--- src/rtl/sync_register_dest_rx.sv ---
// Destination end of a toggle/pulse register-transfer handshake. The block synchronizes the
// request toggle, captures the held source word, offers it with valid/dequeue, and returns an ack toggle.
module sync_register_dest_rx #(
    parameter int                width  = 1,
    parameter logic [width-1:0]  init   = '0,
    parameter int                stages = 2,
    parameter bit                hold   = 1'b1
) (
    input  logic              CLK,
    input  logic              RST,
    input  logic              sReqToggle,
    input  logic [width-1:0]  sData,
    output logic              dAckToggle,
    output logic [width-1:0]  dD_OUT,
    output logic              dVALID,
    input  logic              dDEQ,
    output logic              dPulse,
    output logic              dOVERRUN
);

    // Bit 0 of the encoding is the valid flag, so dVALID comes straight off a flop.
    typedef enum logic [1:0] {
        ST_EMPTY = 2'b00,
        ST_FULL  = 2'b01,
        ST_STALL = 2'b11
    } state_t;

    state_t             r_state;
    state_t             w_state_nxt;
    logic [stages-1:0]  r_sync;
    logic               r_req_seen;
    logic               r_ack;
    logic               r_pulse;
    logic               r_overrun;
    logic [width-1:0]   r_data;

    logic               w_evt;
    logic               w_accept;
    logic               w_overrun;

    always_comb begin
        w_evt       = r_sync[stages-1] ^ r_req_seen;
        w_accept    = w_evt && (!r_state[0] || dDEQ || !hold);
        w_overrun   = w_accept && r_state[0] && !dDEQ && !hold;
        w_state_nxt = r_state;
        if (w_accept) begin
            w_state_nxt = ST_FULL;
        end else if (r_state[0] && dDEQ) begin
            w_state_nxt = ST_EMPTY;
        end else if (r_state[0] && w_evt) begin
            w_state_nxt = ST_STALL;
        end
    end

    always_ff @(posedge CLK or negedge RST) begin
        if (!RST) begin
            r_state    <= ST_EMPTY;
            r_sync     <= '0;
            r_req_seen <= 1'b0;
            r_ack      <= 1'b0;
            r_pulse    <= 1'b0;
            r_overrun  <= 1'b0;
            r_data     <= init;
        end else begin
            r_state   <= w_state_nxt;
            r_sync    <= {r_sync[stages-2:0], sReqToggle};
            r_pulse   <= w_accept;
            r_overrun <= w_overrun;
            // sData is only looked at here; the source guarantees it is stable while evt is pending.
            if (w_accept) begin
                r_data     <= sData;
                r_ack      <= ~r_ack;
                r_req_seen <= r_sync[stages-1];
            end
        end
    end

    assign dAckToggle = r_ack;
    assign dD_OUT     = r_data;
    assign dVALID     = r_state[0];
    assign dPulse     = r_pulse;
    assign dOVERRUN   = r_overrun;

endmodule

--- config.mk ---
export PLATFORM = asap7
export DESIGN_NAME = sync_register_dest_rx
export DESIGN_NICKNAME = d
export VERILOG_FILES = /design/src/rtl/sync_register_dest_rx.sv
export SDC_FILE = /design/constraint.sdc
export NUM_CORES = 1
export LEC_CHECK = 0
export BUFFER_PORTS_ARGS = -buffer_cell BUFx4_ASAP7_75t_R
export CORE_AREA = 0.8 0.8 4.9 5.1
export CORNER = TC
export DETAILED_ROUTE_END_ITERATION = 12
export DIE_AREA = 0 0 5.7 5.9
export HOLD_SLACK_MARGIN = 15.0
export PLACE_DENSITY = 0.53
export SYNTH_ARGS = -nofsm -noshare
export SYNTH_HDL_FRONTEND = slang
export SYNTH_SLANG_ARGS = --single-unit
--- constraint.sdc ---
# times in ps, capacitances in fF
create_clock -name CLK -period 233 [get_ports CLK]
set_input_delay 11.65 -clock CLK [delete_from_list [all_inputs] [get_ports CLK]]
set_output_delay 11.65 -clock CLK [all_outputs]
set_load 2 [all_outputs]
After elaboration in Yosys (flattened, before gate mapping)
Cells that the tools add are included.
- output and inout port bits: 5
- bits in registers: 7
- logic and storage cells: 17
- bits of input ports: 5
- bitwise operators: 2
- multiplexer cells: 3
- reduce and logical (&&, ||, !) cells: 6
- operator list (operator ; count):
    logical AND 1 bit ; 3
    two-way mux 1 bit ; 3
    nonzero test 3 bit ; 1
    zero test 1 bit ; 1
    logical OR 1 bit ; 1
    NOT 1 bit ; 1
    XOR 1 bit ; 1

Logic depth before layout (Yosys ltp)
Gate-level depths: netlist of the first run.
- word-level depth: 5
- depth in mapped cells: 3
- gate-level depth less buffers: 3

Least setup slack after synthesis of the first run
Ideal clock, no wire load.
- kind: flip-flop to flip-flop
- start: register r_sync[1]
- end: register r_ack, in the netlist dAckToggle
- path buffers: 0
- slack: 65.0 ps
- period minus slack after synthesis: 168.0 ps
- required time: 205.2 ps
- stages on the path, launching flop included: 4
- library setup time: 27.8 ps
- data arrival time: 140.2 ps
- cells stage by stage: DFFASRHQNx1 > XOR2x1 > AND2x4 > XNOR2x1
- longest elaborated chain between the ends: 2
- RTL lines (what ; RTL line ; source):
    from (decl) ; 30 ; logic [stages-1:0] r_sync;
    from (signal assigned) ; 66 ; r_sync <= {r_sync[stages-2:0], sReqToggle};
    XOR 1 bit ; 42 ; w_evt = r_sync[stages-1] ^ r_req_seen;
    logical AND 1 bit ; 43 ; w_accept = w_evt && (!r_state[0] || dDEQ || !hold);
    named net w_accept ; 38 ; logic w_accept;
    to (signal assigned) ; 72 ; r_ack <= ~r_ack;
    to (decl) ; 32 ; logic r_ack;
The timed path passes the listed nets, and every way through them passes these cells.
A chain may end at the register's enable or synchronous reset.

Worst setup path after layout of the first run
Same ends and word-level chain as after synthesis.

==> results of run 1 <==
==> cell families after synthesis <==
kind of cell | synth area share (%)
buffers and inverters | 6.87
AO/OA/AOI/OAI | 7.90
XOR/XNOR | 8.25
AND/OR/NAND/NOR | 12.4
flip-flops | 62.5
other | 2.06
==> worst min-delay path: stages <==
cell and delay, ps:
BUFx2 15, BUFx4 24, BUFx2 18
==> stage by stage <==
stage | hold slack [ps] | utilization, % | power, mW
6_report | 18.1 | 42.2 | 0.120
5_1_grt | 16.9 | 42.2 | 0.125
4_1_cts | 17.0 | 42.2 | 0.121
3_5_place_dp | 12.8 | 37.3 | 0.0889
3_3_place_gp | 12.5 | 37.3 | 0.0885
2_1_floorplan | -9.51 | - | 0.0734
==> state kept, by name, summed over array words and instances (netlist names) <==
register,count
r_state,1
r_sync,2
dD_OUT,1
dAckToggle,1
r_req_seen,1
dPulse,1
==> Yosys cell counts <==
cell type,instances
DFFASRHQNx1,7
INVx1,5
AOI21x1,2
AND2x2,1
AND2x4,1
AO21x2,1
BUFx2,1
NOR2x1,1
OR2x2,1
OR2x4,1
TIEHIx1,1
TIELOx1,1
XNOR2x1,1
XOR2x1,1
==> power by group through the flow <==
stage | Sequential, mW | Clock [mW] | Combinational [mW]
finish | 0.0487 | 0.0298 | 0.0411
global placement | 0.0492 | 0 | 0.0393
CTS | 0.0488 | 0.0302 | 0.0415
floorplan | 0.0490 | 0 | 0.0245
detailed placement | 0.0495 | 0 | 0.0394
global route | 0.0493 | 0.0322 | 0.0431
==> per-layer routing <==
layer	wire (um)	global-route usage [%]	up-vias
M4	4	1.35	8
M2	21	4.60	142
M6	0	0	0
M5	5	3.02	0
M1	-	-	105
M3	30	5.13	12
M7	0	0	-
==> placed cells by master, fill, tap and decap left out <==
| master | Yosys | layout |
|---|---|---|
| BUFx2 | 1 | 11 |
| BUFx4 | 0 | 8 |
| DFFASRHQNx1 | 7 | 7 |
| TIEHIx1 | 1 | 7 |
| INVx1 | 5 | 5 |
| AOI21x1 | 2 | 2 |
| XOR2x1 | 1 | 1 |
| OR2x2 | 1 | 1 |
| AND2x4 | 1 | 1 |
| XNOR2x1 | 1 | 1 |
| AO21x2 | 1 | 1 |
| NOR2x1 | 1 | 1 |
| OR2x4 | 1 | 1 |
| AND2x2 | 1 | 1 |
| TIELOx1 | 1 | 1 |
==> worst max-delay path by stage <==
stage	startpoint	depth (start not counted)	endpoint	slack, ps
floorplan	r_sync[1]	3	dAckToggle	65
global placement	r_sync[1]	3	dAckToggle	61
detailed placement	r_sync[1]	3	dAckToggle	59
finish	r_sync[1]	3	dAckToggle	65
global route	r_sync[1]	3	dAckToggle	61
CTS	r_sync[1]	3	dAckToggle	64
==> repair_timing <==
item                      in CTS  in global routing
resized for setup              0                  0
hold endpoints to repair      10                  0
hold buffers                   7                  0
==> layout make-up <==
| cell class | instances | area [um2] |
|---|---|---|
| fillers | 77 | 9.48 |
| tie cells | 8 | 0.350 |
| inverters | 5 | 0.219 |
| clock buffers | 4 | 0.292 |
| flip-flops and latches | 7 | 2.65 |
| multi-input cells | 10 | 1.21 |
| repair buffers | 15 | 1.33 |
| well taps | 30 | 0.875 |
==> qor.csv, run 1 <==
metric,value,unit
largest fanout on the critical path,3,
largest net degree at the start of global routing,8,
"Area growth, synth to finish",63.2,%
DP Cell Count,68,
Leakage,4.16,nW
Comb power frac,34.4,%
Sw Share,29.5,%
vias in the first global route,287,
Post-DP HPWL,47,um
final instance area,6.93,um2
reg2reg setup slack,65,ps
Clock Skew,1.45,ps
"Clk pin slew, worst setup/hold paths",14,ps
Clock Sinks,7,
hold path depth,3,
Startpoint Class,register,
CTS tree,built,
via count,267,
endpoint class of the critical path,register,
Clock Power Share,24.9,%
"Warnings, synthesis",1,
Fmax,5950,MHz
CP arrival,186,ps
outcome,"complete, no violations",
slowest CP cell,DFFASRHQNx1,
synth top area cells,"DFFASRHQNx1 63%, AOI21x1 5.5%, INVx1 5.2%, XNOR2x1 4.1%, XOR2x1 4.1%",
CP required,251,ps
global route total overflow,0,
Post-DP Area,6.12,um2
GR Util All Layers,2.81,%
Peak VDD IR,2.14,mV
cell-internal power,0.0843,mW
worst skew pair latency,36,ps
core box area,16.4,um2
WL per Instance,0.772,um
H-tree depth,1,
Vias/cell,3.38,
HP Start,sReqToggle,
first-pass GRT wire length,110,um
Worst Path Buf+Inv,0,
Crit path largest cell delay,68,ps
Detailed Route WL,61,um
worst reg2reg startpoint,r_sync[1],
I/O pin count,10,
Final Hold Fails,0,
crit-path cells,XOR2x1 -> AND2x4 -> XNOR2x1,
Worst Reg-to-Reg Cells,3,
min-delay worst type,in2reg,
CP Class,reg2reg,
ratio of cells with drive above 1 in the final layout,49.0,%
PwrDens,17300,nW/um2
Final #Nets,55,
Mapped Area,4.24,um2
Unique masters post-synth,14,
Cells after Synth,25,
DRC,0,
die width,5.70,um
Max Slew Vio Count,0,
post-route setup TNS,0,ps
Finished Layout Cells,79,
post-synthesis sequential area ratio,62.5,%
Cell Rows,15,
n_diodes,0,
setup repair bufs after CTS,0,
FF-to-FF End,dAckToggle,
RSZ-0062 raised after global routing,false,
max cap viols,0,
PortBufs,8,
"delay-heaviest family, CP",flip-flops,
Initial Util,25.9,%
first drt pass iteration count,2,
final setup margin,65.0,ps
post-synth top area share,62.5,%
clk root buf,BUFx2,
pre-CTS worst setup slack,59.5,ps
Worst Max-Slew Pin Slew,38.9,ps
syn_area_per_cell,0.170,um2
Final period util,72.1,%
sw power,0.0352,mW
die height,5.90,um
Tmin final,168,ps
maximum clock path buffer count,2,
total CTS buffers,3,
Max transition margin,87.8,%
1st-iter DRT viols,7,
post-synth top area cell,DFFASRHQNx1,
final setup vio count,0,
Worst Hold End,r_sync[0],
gp weighted congestion,0.458,
DIE AREA,33.6,um2
Seq cells post-synth,7,
Seq pwr share,40.7,%
Detail Route Antenna Nets,0,
Note: power is estimated with default switching activity, not from simulation.
==> inputs of run 2 (changes only) <==
--- a/config.mk
+++ b/config.mk
@@ -5,13 +5,14 @@
 export SDC_FILE = /design/constraint.sdc
 export NUM_CORES = 1
 export LEC_CHECK = 0
+export ABC_AREA = 1
 export BUFFER_PORTS_ARGS = -buffer_cell BUFx4_ASAP7_75t_R
 export CORE_AREA = 0.8 0.8 4.9 5.1
 export CORNER = TC
 export DETAILED_ROUTE_END_ITERATION = 12
 export DIE_AREA = 0 0 5.7 5.9
 export HOLD_SLACK_MARGIN = 15.0
-export PLACE_DENSITY = 0.53
+export PLACE_DENSITY = 0.57
 export SYNTH_ARGS = -nofsm -noshare
 export SYNTH_HDL_FRONTEND = slang
 export SYNTH_SLANG_ARGS = --single-unit
==> constraint.sdc (replaced) <==
# times in ps, capacitances in fF
create_clock -name CLK -period 160 [get_ports CLK]
set_input_delay 8 -clock CLK [delete_from_list [all_inputs] [get_ports CLK]]
set_output_delay 8 -clock CLK [all_outputs]
set_load 2 [all_outputs]
==> qor.csv, run 2 <==
metric,value,unit,change
outcome,finished with violations,,"was complete, no violations"
failing checks,negative setup slack,,
Fillers,90,,was 77
max cap viols,0,,unchanged
cell-internal power,0.135,mW,was 0.0843 mW
core box area,16.4,um2,unchanged
Final #Nets,66,,was 55
DRC,0,,unchanged
WHS,17.2,ps,was 18.1 ps
ys flop type,DFFASRHQNx1,,unchanged
post-synth top area share,54.8,%,was 62.5%
maximum clock path buffer count,2,,unchanged
Peak VDD IR,5.16,mV,was 2.14 mV
most frequent cells in the layout,"12 x BUFx2, 7 x DFFASRHQNx1, 7 x TIEHIx1, 7 x BUFx4, 6 x BUFx3",,"was 11 x BUFx2, 8 x BUFx4, 7 x DFFASRHQNx1, 7 x TIEHIx1, 5 x INVx1"
final setup vio count,2,,was 0
I/O pin count,10,,unchanged
syn_area_per_cell,0.167,um2,was 0.170 um2
Crit path largest cell delay,75,ps,was 68 ps
worst skew pair latency,37,ps,was 36 ps
Cells after Synth,29,,was 25
synth top area cells,"DFFASRHQNx1 55%, OAI21x1 7.2%, NAND3x1 6.6%, NAND2x2 6.0%, INVx1 4.5%",,"was DFFASRHQNx1 63%, AOI21x1 5.5%, INVx1 5.2%, XNOR2x1 4.1%, XOR2x1 4.1%"
crit-path cells,XNOR2x1 -> OAI21x1 -> NAND2x2,,was XOR2x1 -> AND2x4 -> XNOR2x1
CP startpoint,r_sync[1],,unchanged
"delay-heaviest family, CP",flip-flops,,unchanged
"Clk pin slew, worst setup/hold paths",16,ps,was 14 ps
post-synth top area cell,DFFASRHQNx1,,unchanged
PortBufs,8,,unchanged
max reg flops,2,,unchanged
Seq cells post-synth,7,,unchanged
Cell Rows,15,,unchanged
WL per Instance,0.778,um,was 0.772 um
RSZ-0062 raised after global routing,true,,was false
"Warnings, synthesis",1,,unchanged
Clock Power Share,21.7,%,was 24.9%
most common cell in the netlist,DFFASRHQNx1,,unchanged
Startpoint Class,register,,unchanged
Post-DP HPWL,54.4,um,was 47 um
die width,5.70,um,unchanged
1st-iter DRT viols,0,,was 7
Sw Share,34.3,%,was 29.5%
largest fanout on the critical path,4,,was 3
largest net degree at the start of global routing,8,,unchanged
Clock Sinks,7,,unchanged
Tmin final,163,ps,was 168 ps
clk root buf,BUFx2,,unchanged
DIE AREA,33.6,um2,unchanged
Initial Util,29.5,%,was 25.9%
total power,0.205,mW,was 0.120 mW
CP required,180,ps,was 251 ps
"Async S/R FF share, synth",100,%,unchanged
Detail Route Antenna Nets,0,,unchanged
worst reg2reg startpoint,r_sync[1],,unchanged
reg2reg setup slack,-3,ps,was 65 ps
slowest CP cell,DFFASRHQNx1,,unchanged
Seq pwr share,33.1,%,was 40.7%
pre-CTS worst setup slack,-6.41,ps,was 59.5 ps
Vias/cell,3.82,,was 3.38
footprint of the multi-input gates,1.72,um2,was 1.21 um2
Final period util,102,%,was 72.1%
ratio of cells with drive above 1 in the final layout,51.7,%,was 49.0%
vias in the first global route,338,,was 287
PwrDens,25100,nW/um2,was 17300 nW/um2
"most common cell after layout, fill and taps aside",BUFx2,,unchanged
first drt pass iteration count,1,,was 2
register area,2.65,um2,unchanged
post-synthesis sequential area ratio,54.8,%,was 62.5%
FF-to-FF End,dD_OUT,,was dAckToggle
Clock Skew,2.03,ps,was 1.45 ps
Worst Path Buf+Inv,0,,unchanged
min-delay worst type,in2async,,was in2reg
via count,344,,was 267
Unique masters post-synth,15,,was 14
CP arrival,183,ps,was 186 ps
Max Slew Vio Count,0,,unchanged
Detailed Route WL,70,um,was 61 um
GR Util All Layers,3.14,%,was 2.81%
endpoint class of the critical path,register,,unchanged
global route total overflow,0,,unchanged
CTS tree,built,,unchanged
Fmax,6130,MHz,was 5950 MHz
first-pass GRT wire length,121,um,was 110 um
Final Hold Fails,0,,unchanged
final setup margin,-3.06,ps,was 65.0 ps
CP Class,reg2reg,,unchanged
die height,5.90,um,unchanged
sw power,0.0703,mW,was 0.0352 mW
total CTS buffers,3,,unchanged
Comb power frac,45.2,%,was 34.4%
Worst Max-Slew Pin Slew,51.1,ps,was 38.9 ps
Max transition margin,84.0,%,was 87.8%
Mapped Area,4.84,um2,was 4.24 um2
Worst Reg-to-Reg Cells,3,,unchanged
Post-DP Area,6.98,um2,was 6.12 um2
Top reg by flops,r_sync,,unchanged
"Area growth, synth to finish",69.0,%,was 63.2%
n_diodes,0,,unchanged
post-route setup TNS,-5.59,ps,was 0 ps
final instance area,8.18,um2,was 6.93 um2
synth cell count leaders,"7 x DFFASRHQNx1, 5 x INVx1, 3 x OAI21x1, 2 x NAND2x2, 2 x NAND3x1",,"was 7 x DFFASRHQNx1, 5 x INVx1, 2 x AOI21x1"
gp weighted congestion,0.459,,was 0.458
H-tree depth,1,,unchanged
Leakage,5.20,nW,was 4.16 nW
==> run 2: changes by cell type after synthesis, sizes merged <==
cell   delta
NAND2     +3
OAI21     +3
AND2      -2
AOI21     -2
NAND3     +2
OR2       -2
AO21      -1
INV       +1
NOR2      +1
OR3       +1
==> run 2: repair_timing <==
action                     in CTS  in global routing
setup endpoints to repair       4                  4
hold buffers                    8                  0
pin swaps                       5                  1
hold endpoints to repair       12                  0
gates resized for setup         2                  1
setup buffers                   2                  1
==> run 2: worst max-delay path by stage <==
stage,to,slack (ps),cells after the start
2_1_floorplan,dAckToggle,-0.9,3
3_3_place_gp,dD_OUT,-3,3
3_5_place_dp,dAckToggle,-6,3
4_1_cts,dAckToggle,-5,3
5_1_grt,dAckToggle,-7,3
6_report,dD_OUT,-3,3
==> run 2: layer usage <==
| metal | routed length (um) | up-vias | global-route usage, % |
|---|---|---|---|
| M3 | 30 | 17 | 4.93 |
| M4 | 6 | 9 | 1.97 |
| M1 | - | 135 | - |
| M7 | 0 | - | 0 |
| M6 | 0 | 0 | 0 |
| M2 | 28 | 183 | 5.81 |
| M5 | 4 | 0 | 3.15 |
==> run 2: worst reg2reg max path, stage by stage (launching register included) <==
cell and delay [ps]:
DFFASRHQNx1 75, XNOR2x1 38, OAI21x1 21, NAND2x2 12
==> run 2: area by class of cell <==
cell class	instances	share of cell area, %
Timing Repair Buffer	22	24.1
Inverter	6	3.92
Sequential cell	7	32.4
Clock buffer	4	3.57
Multi-Input combinational cell	13	21.0
Tie cell	8	4.28
Tap cell	30	10.7
==> run 2: kinds of logic (layout without fill, tap and decap cells) <==
group           after synthesis  after routing  synth area share, %
xor+xnor                      2              2                 7.23
buf+inv                       7             32                 7.83
other cells                   2              8                 1.81
simple gates                  8              8                 21.1
flops                         7              7                 54.8
compound gates                3              3                 7.23
==> run 2: stage by stage <==
stage,utilization [%],std cells
final,49.9,90
after global routing,49.9,90
after CTS,49.2,89
after detailed placement,42.6,75
after global placement,42.6,75
after floorplan,-,35
==> run 2: power groups by stage <==
| stage | registers, mW | logic (mW) | clock network (mW) |
|---|---|---|---|
| 2_1_floorplan | 0.0703 | 0.0465 | 0 |
| 3_3_place_gp | 0.0703 | 0.0742 | 0 |
| 3_5_place_dp | 0.0707 | 0.0739 | 0 |
| 4_1_cts | 0.0679 | 0.0871 | 0.0452 |
| 5_1_grt | 0.0687 | 0.0972 | 0.0488 |
| 6_report | 0.0678 | 0.0928 | 0.0446 |
==> inputs of run 3 (changes only) <==
--- a/config.mk
+++ b/config.mk
@@ -5,14 +5,13 @@
 export SDC_FILE = /design/constraint.sdc
 export NUM_CORES = 1
 export LEC_CHECK = 0
-export ABC_AREA = 1
 export BUFFER_PORTS_ARGS = -buffer_cell BUFx4_ASAP7_75t_R
 export CORE_AREA = 0.8 0.8 4.9 5.1
 export CORNER = TC
 export DETAILED_ROUTE_END_ITERATION = 12
 export DIE_AREA = 0 0 5.7 5.9
 export HOLD_SLACK_MARGIN = 15.0
-export PLACE_DENSITY = 0.57
+export PLACE_DENSITY = 0.53
 export SYNTH_ARGS = -nofsm -noshare
 export SYNTH_HDL_FRONTEND = slang
 export SYNTH_SLANG_ARGS = --single-unit
==> qor.csv, run 3 (synthesis results as in run 1) <==
metric,value,unit,change
Initial Util,25.9,%,was 29.5%
die width,5.70,um,unchanged
final instance area,7.20,um2,was 8.18 um2
Clock Skew,1.49,ps,was 2.03 ps
core box area,16.4,um2,unchanged
register area,2.65,um2,unchanged
vias in the first global route,314,,was 338
M3 WL post-DR,30,um,unchanged
final setup margin,-4.58,ps,was -3.06 ps
CP startpoint,r_sync[1],,unchanged
Leakage,4.49,nW,was 5.20 nW
endpoint class of the critical path,register,,unchanged
ratio of cells with drive above 1 in the final layout,53.8,%,was 51.7%
n_diodes,0,,unchanged
CP arrival,182,ps,was 183 ps
WHS,18.4,ps,was 17.2 ps
Top reg by flops,r_sync,,unchanged
largest net degree at the start of global routing,8,,unchanged
Peak VDD IR,3.89,mV,was 5.16 mV
"Clk pin slew, worst setup/hold paths",14,ps,was 16 ps
die height,5.90,um,unchanged
Post-DP Area,6.30,um2,was 6.98 um2
GR Util All Layers,2.92,%,was 3.14%
final setup vio count,2,,unchanged
1st-iter DRT viols,1,,was 0
CTS tree,built,,unchanged
first-pass GRT wire length,116,um,was 121 um
H-tree depth,1,,unchanged
Worst Max-Slew Pin Slew,34.5,ps,was 51.1 ps
pre-CTS worst setup slack,-10.4,ps,was -6.41 ps
Worst Reg-to-Reg Cells,3,,unchanged
DRC,0,,unchanged
DIE AREA,33.6,um2,unchanged
Startpoint Class,register,,unchanged
highest metal used,M5,,unchanged
setup repair bufs after CTS,0,,was 2
max reg flops,2,,unchanged
footprint of the multi-input gates,1.21,um2,was 1.72 um2
max cap viols,0,,unchanged
PwrDens,24700,nW/um2,was 25100 nW/um2
PortBufs,8,,unchanged
I/O pin count,10,,unchanged
reg2reg setup slack,-5,ps,was -3 ps
Max Slew Vio Count,0,,unchanged
Clock Sinks,7,,unchanged
Fillers,85,,was 90
CP required,177,ps,was 180 ps
worst reg2reg startpoint,r_sync[1],,unchanged
RSZ-0062 raised after global routing,true,,unchanged
most frequent cells in the layout,"12 x BUFx2, 7 x DFFASRHQNx1, 7 x TIEHIx1, 7 x BUFx4, 4 x INVx1",,"was 12 x BUFx2, 7 x DFFASRHQNx1, 7 x TIEHIx1, 7 x BUFx4, 6 x BUFx3"
Vias/cell,3.50,,was 3.82
wire length on M2,20,um,was 28 um
Crit path largest cell delay,64,ps,was 75 ps
post-route setup TNS,-6.41,ps,was -5.59 ps
Tmin final,165,ps,was 163 ps
global route total overflow,0,,unchanged
largest fanout on the critical path,3,,was 4
outcome,finished with violations,,unchanged
CP Class,reg2reg,,unchanged
total power,0.178,mW,was 0.205 mW
Fmax,6080,MHz,was 6130 MHz
"Area growth, synth to finish",69.8,%,was 69.0%
Finished Layout Cells,82,,was 90
WL per Instance,0.756,um,was 0.778 um
Cell Rows,15,,unchanged
Max transition margin,89.2,%,was 84.0%
gp weighted congestion,0.459,,about the same
M4 routed WL,5,um,was 6 um
Final #Nets,58,,was 66
"most common cell after layout, fill and taps aside",BUFx2,,unchanged
via count,287,,was 344
worst skew pair latency,36,ps,was 37 ps
failing checks,negative setup slack,,unchanged
maximum clock path buffer count,2,,unchanged
DP Cell Count,70,,was 75
Post-DP HPWL,47.6,um,was 54.4 um
Detail Route Antenna Nets,0,,unchanged
Final period util,103,%,was 102%
Final Hold Fails,0,,unchanged
Final Core Density,43.9,%,was 49.9%
min-delay worst type,in2async,,unchanged
total CTS buffers,3,,unchanged
first drt pass iteration count,2,,was 1
slowest CP cell,DFFASRHQNx1,,unchanged
crit-path cells,XOR2x1 -> AND2x4 -> XNOR2x1,,was XNOR2x1 -> OAI21x1 -> NAND2x2
Detailed Route WL,62,um,was 70 um
clk root buf,BUFx2,,unchanged
-- run 3: cell types whose count changed in the layout (fill, tap and decap cells not counted), moves of 2 or more --
cell,previous run,this run
NAND3x1,2,0
BUFx3,6,2
NAND2x2,2,0
AOI21x1,0,2
OAI21x1,3,0
-- run 3: routing by layer --
layer / vias up / global-route usage [%]
M7: - / 0
M6: 0 / 0
M5: 0 / 3.02
M4: 8 / 1.60
M3: 12 / 5.23
M2: 155 / 4.81
M1: 112 / -
-- run 3: worst max-delay path: cells and delay by family (launching register included) --
family,cells,cell delay (ps)
XOR/XNOR,2,55
flip-flops,1,64
AND/OR/NAND/NOR,1,25
-- run 3: final cells by class --
cell class,count,area share (%)
clock buffers,4,4.05
inverters,5,3.24
multi-input cells,10,16.8
flip-flops and latches,7,36.8
well taps,30,12.1
tie cells,8,4.86
repair buffers,18,22.1
-- run 3: final timing paths --
path	endpoint
max	dAckToggle
min	dD_OUT
max reg2reg	dAckToggle
min reg2reg	r_sync[1]
max in group asynchronous	r_req_seen
min in group CLK	dD_OUT
-- run 3: what timing repair did --
item	4_1_cts	5_1_grt
resized for setup	1	1
cloned	0	0
endpoints found under the hold margin	10	0
hold buffers	8	0
setup endpoints to repair	3	3
pin swaps	2	1
-- run 3: power breakdown --
group | switching, mW | internal [mW] | total, mW
combinational | 0.0263 | 0.0387 | 0.0650
clock | 0.0180 | 0.0251 | 0.0431
sequential | 0.00825 | 0.0619 | 0.0702
total | 0.0525 | 0.126 | 0.178
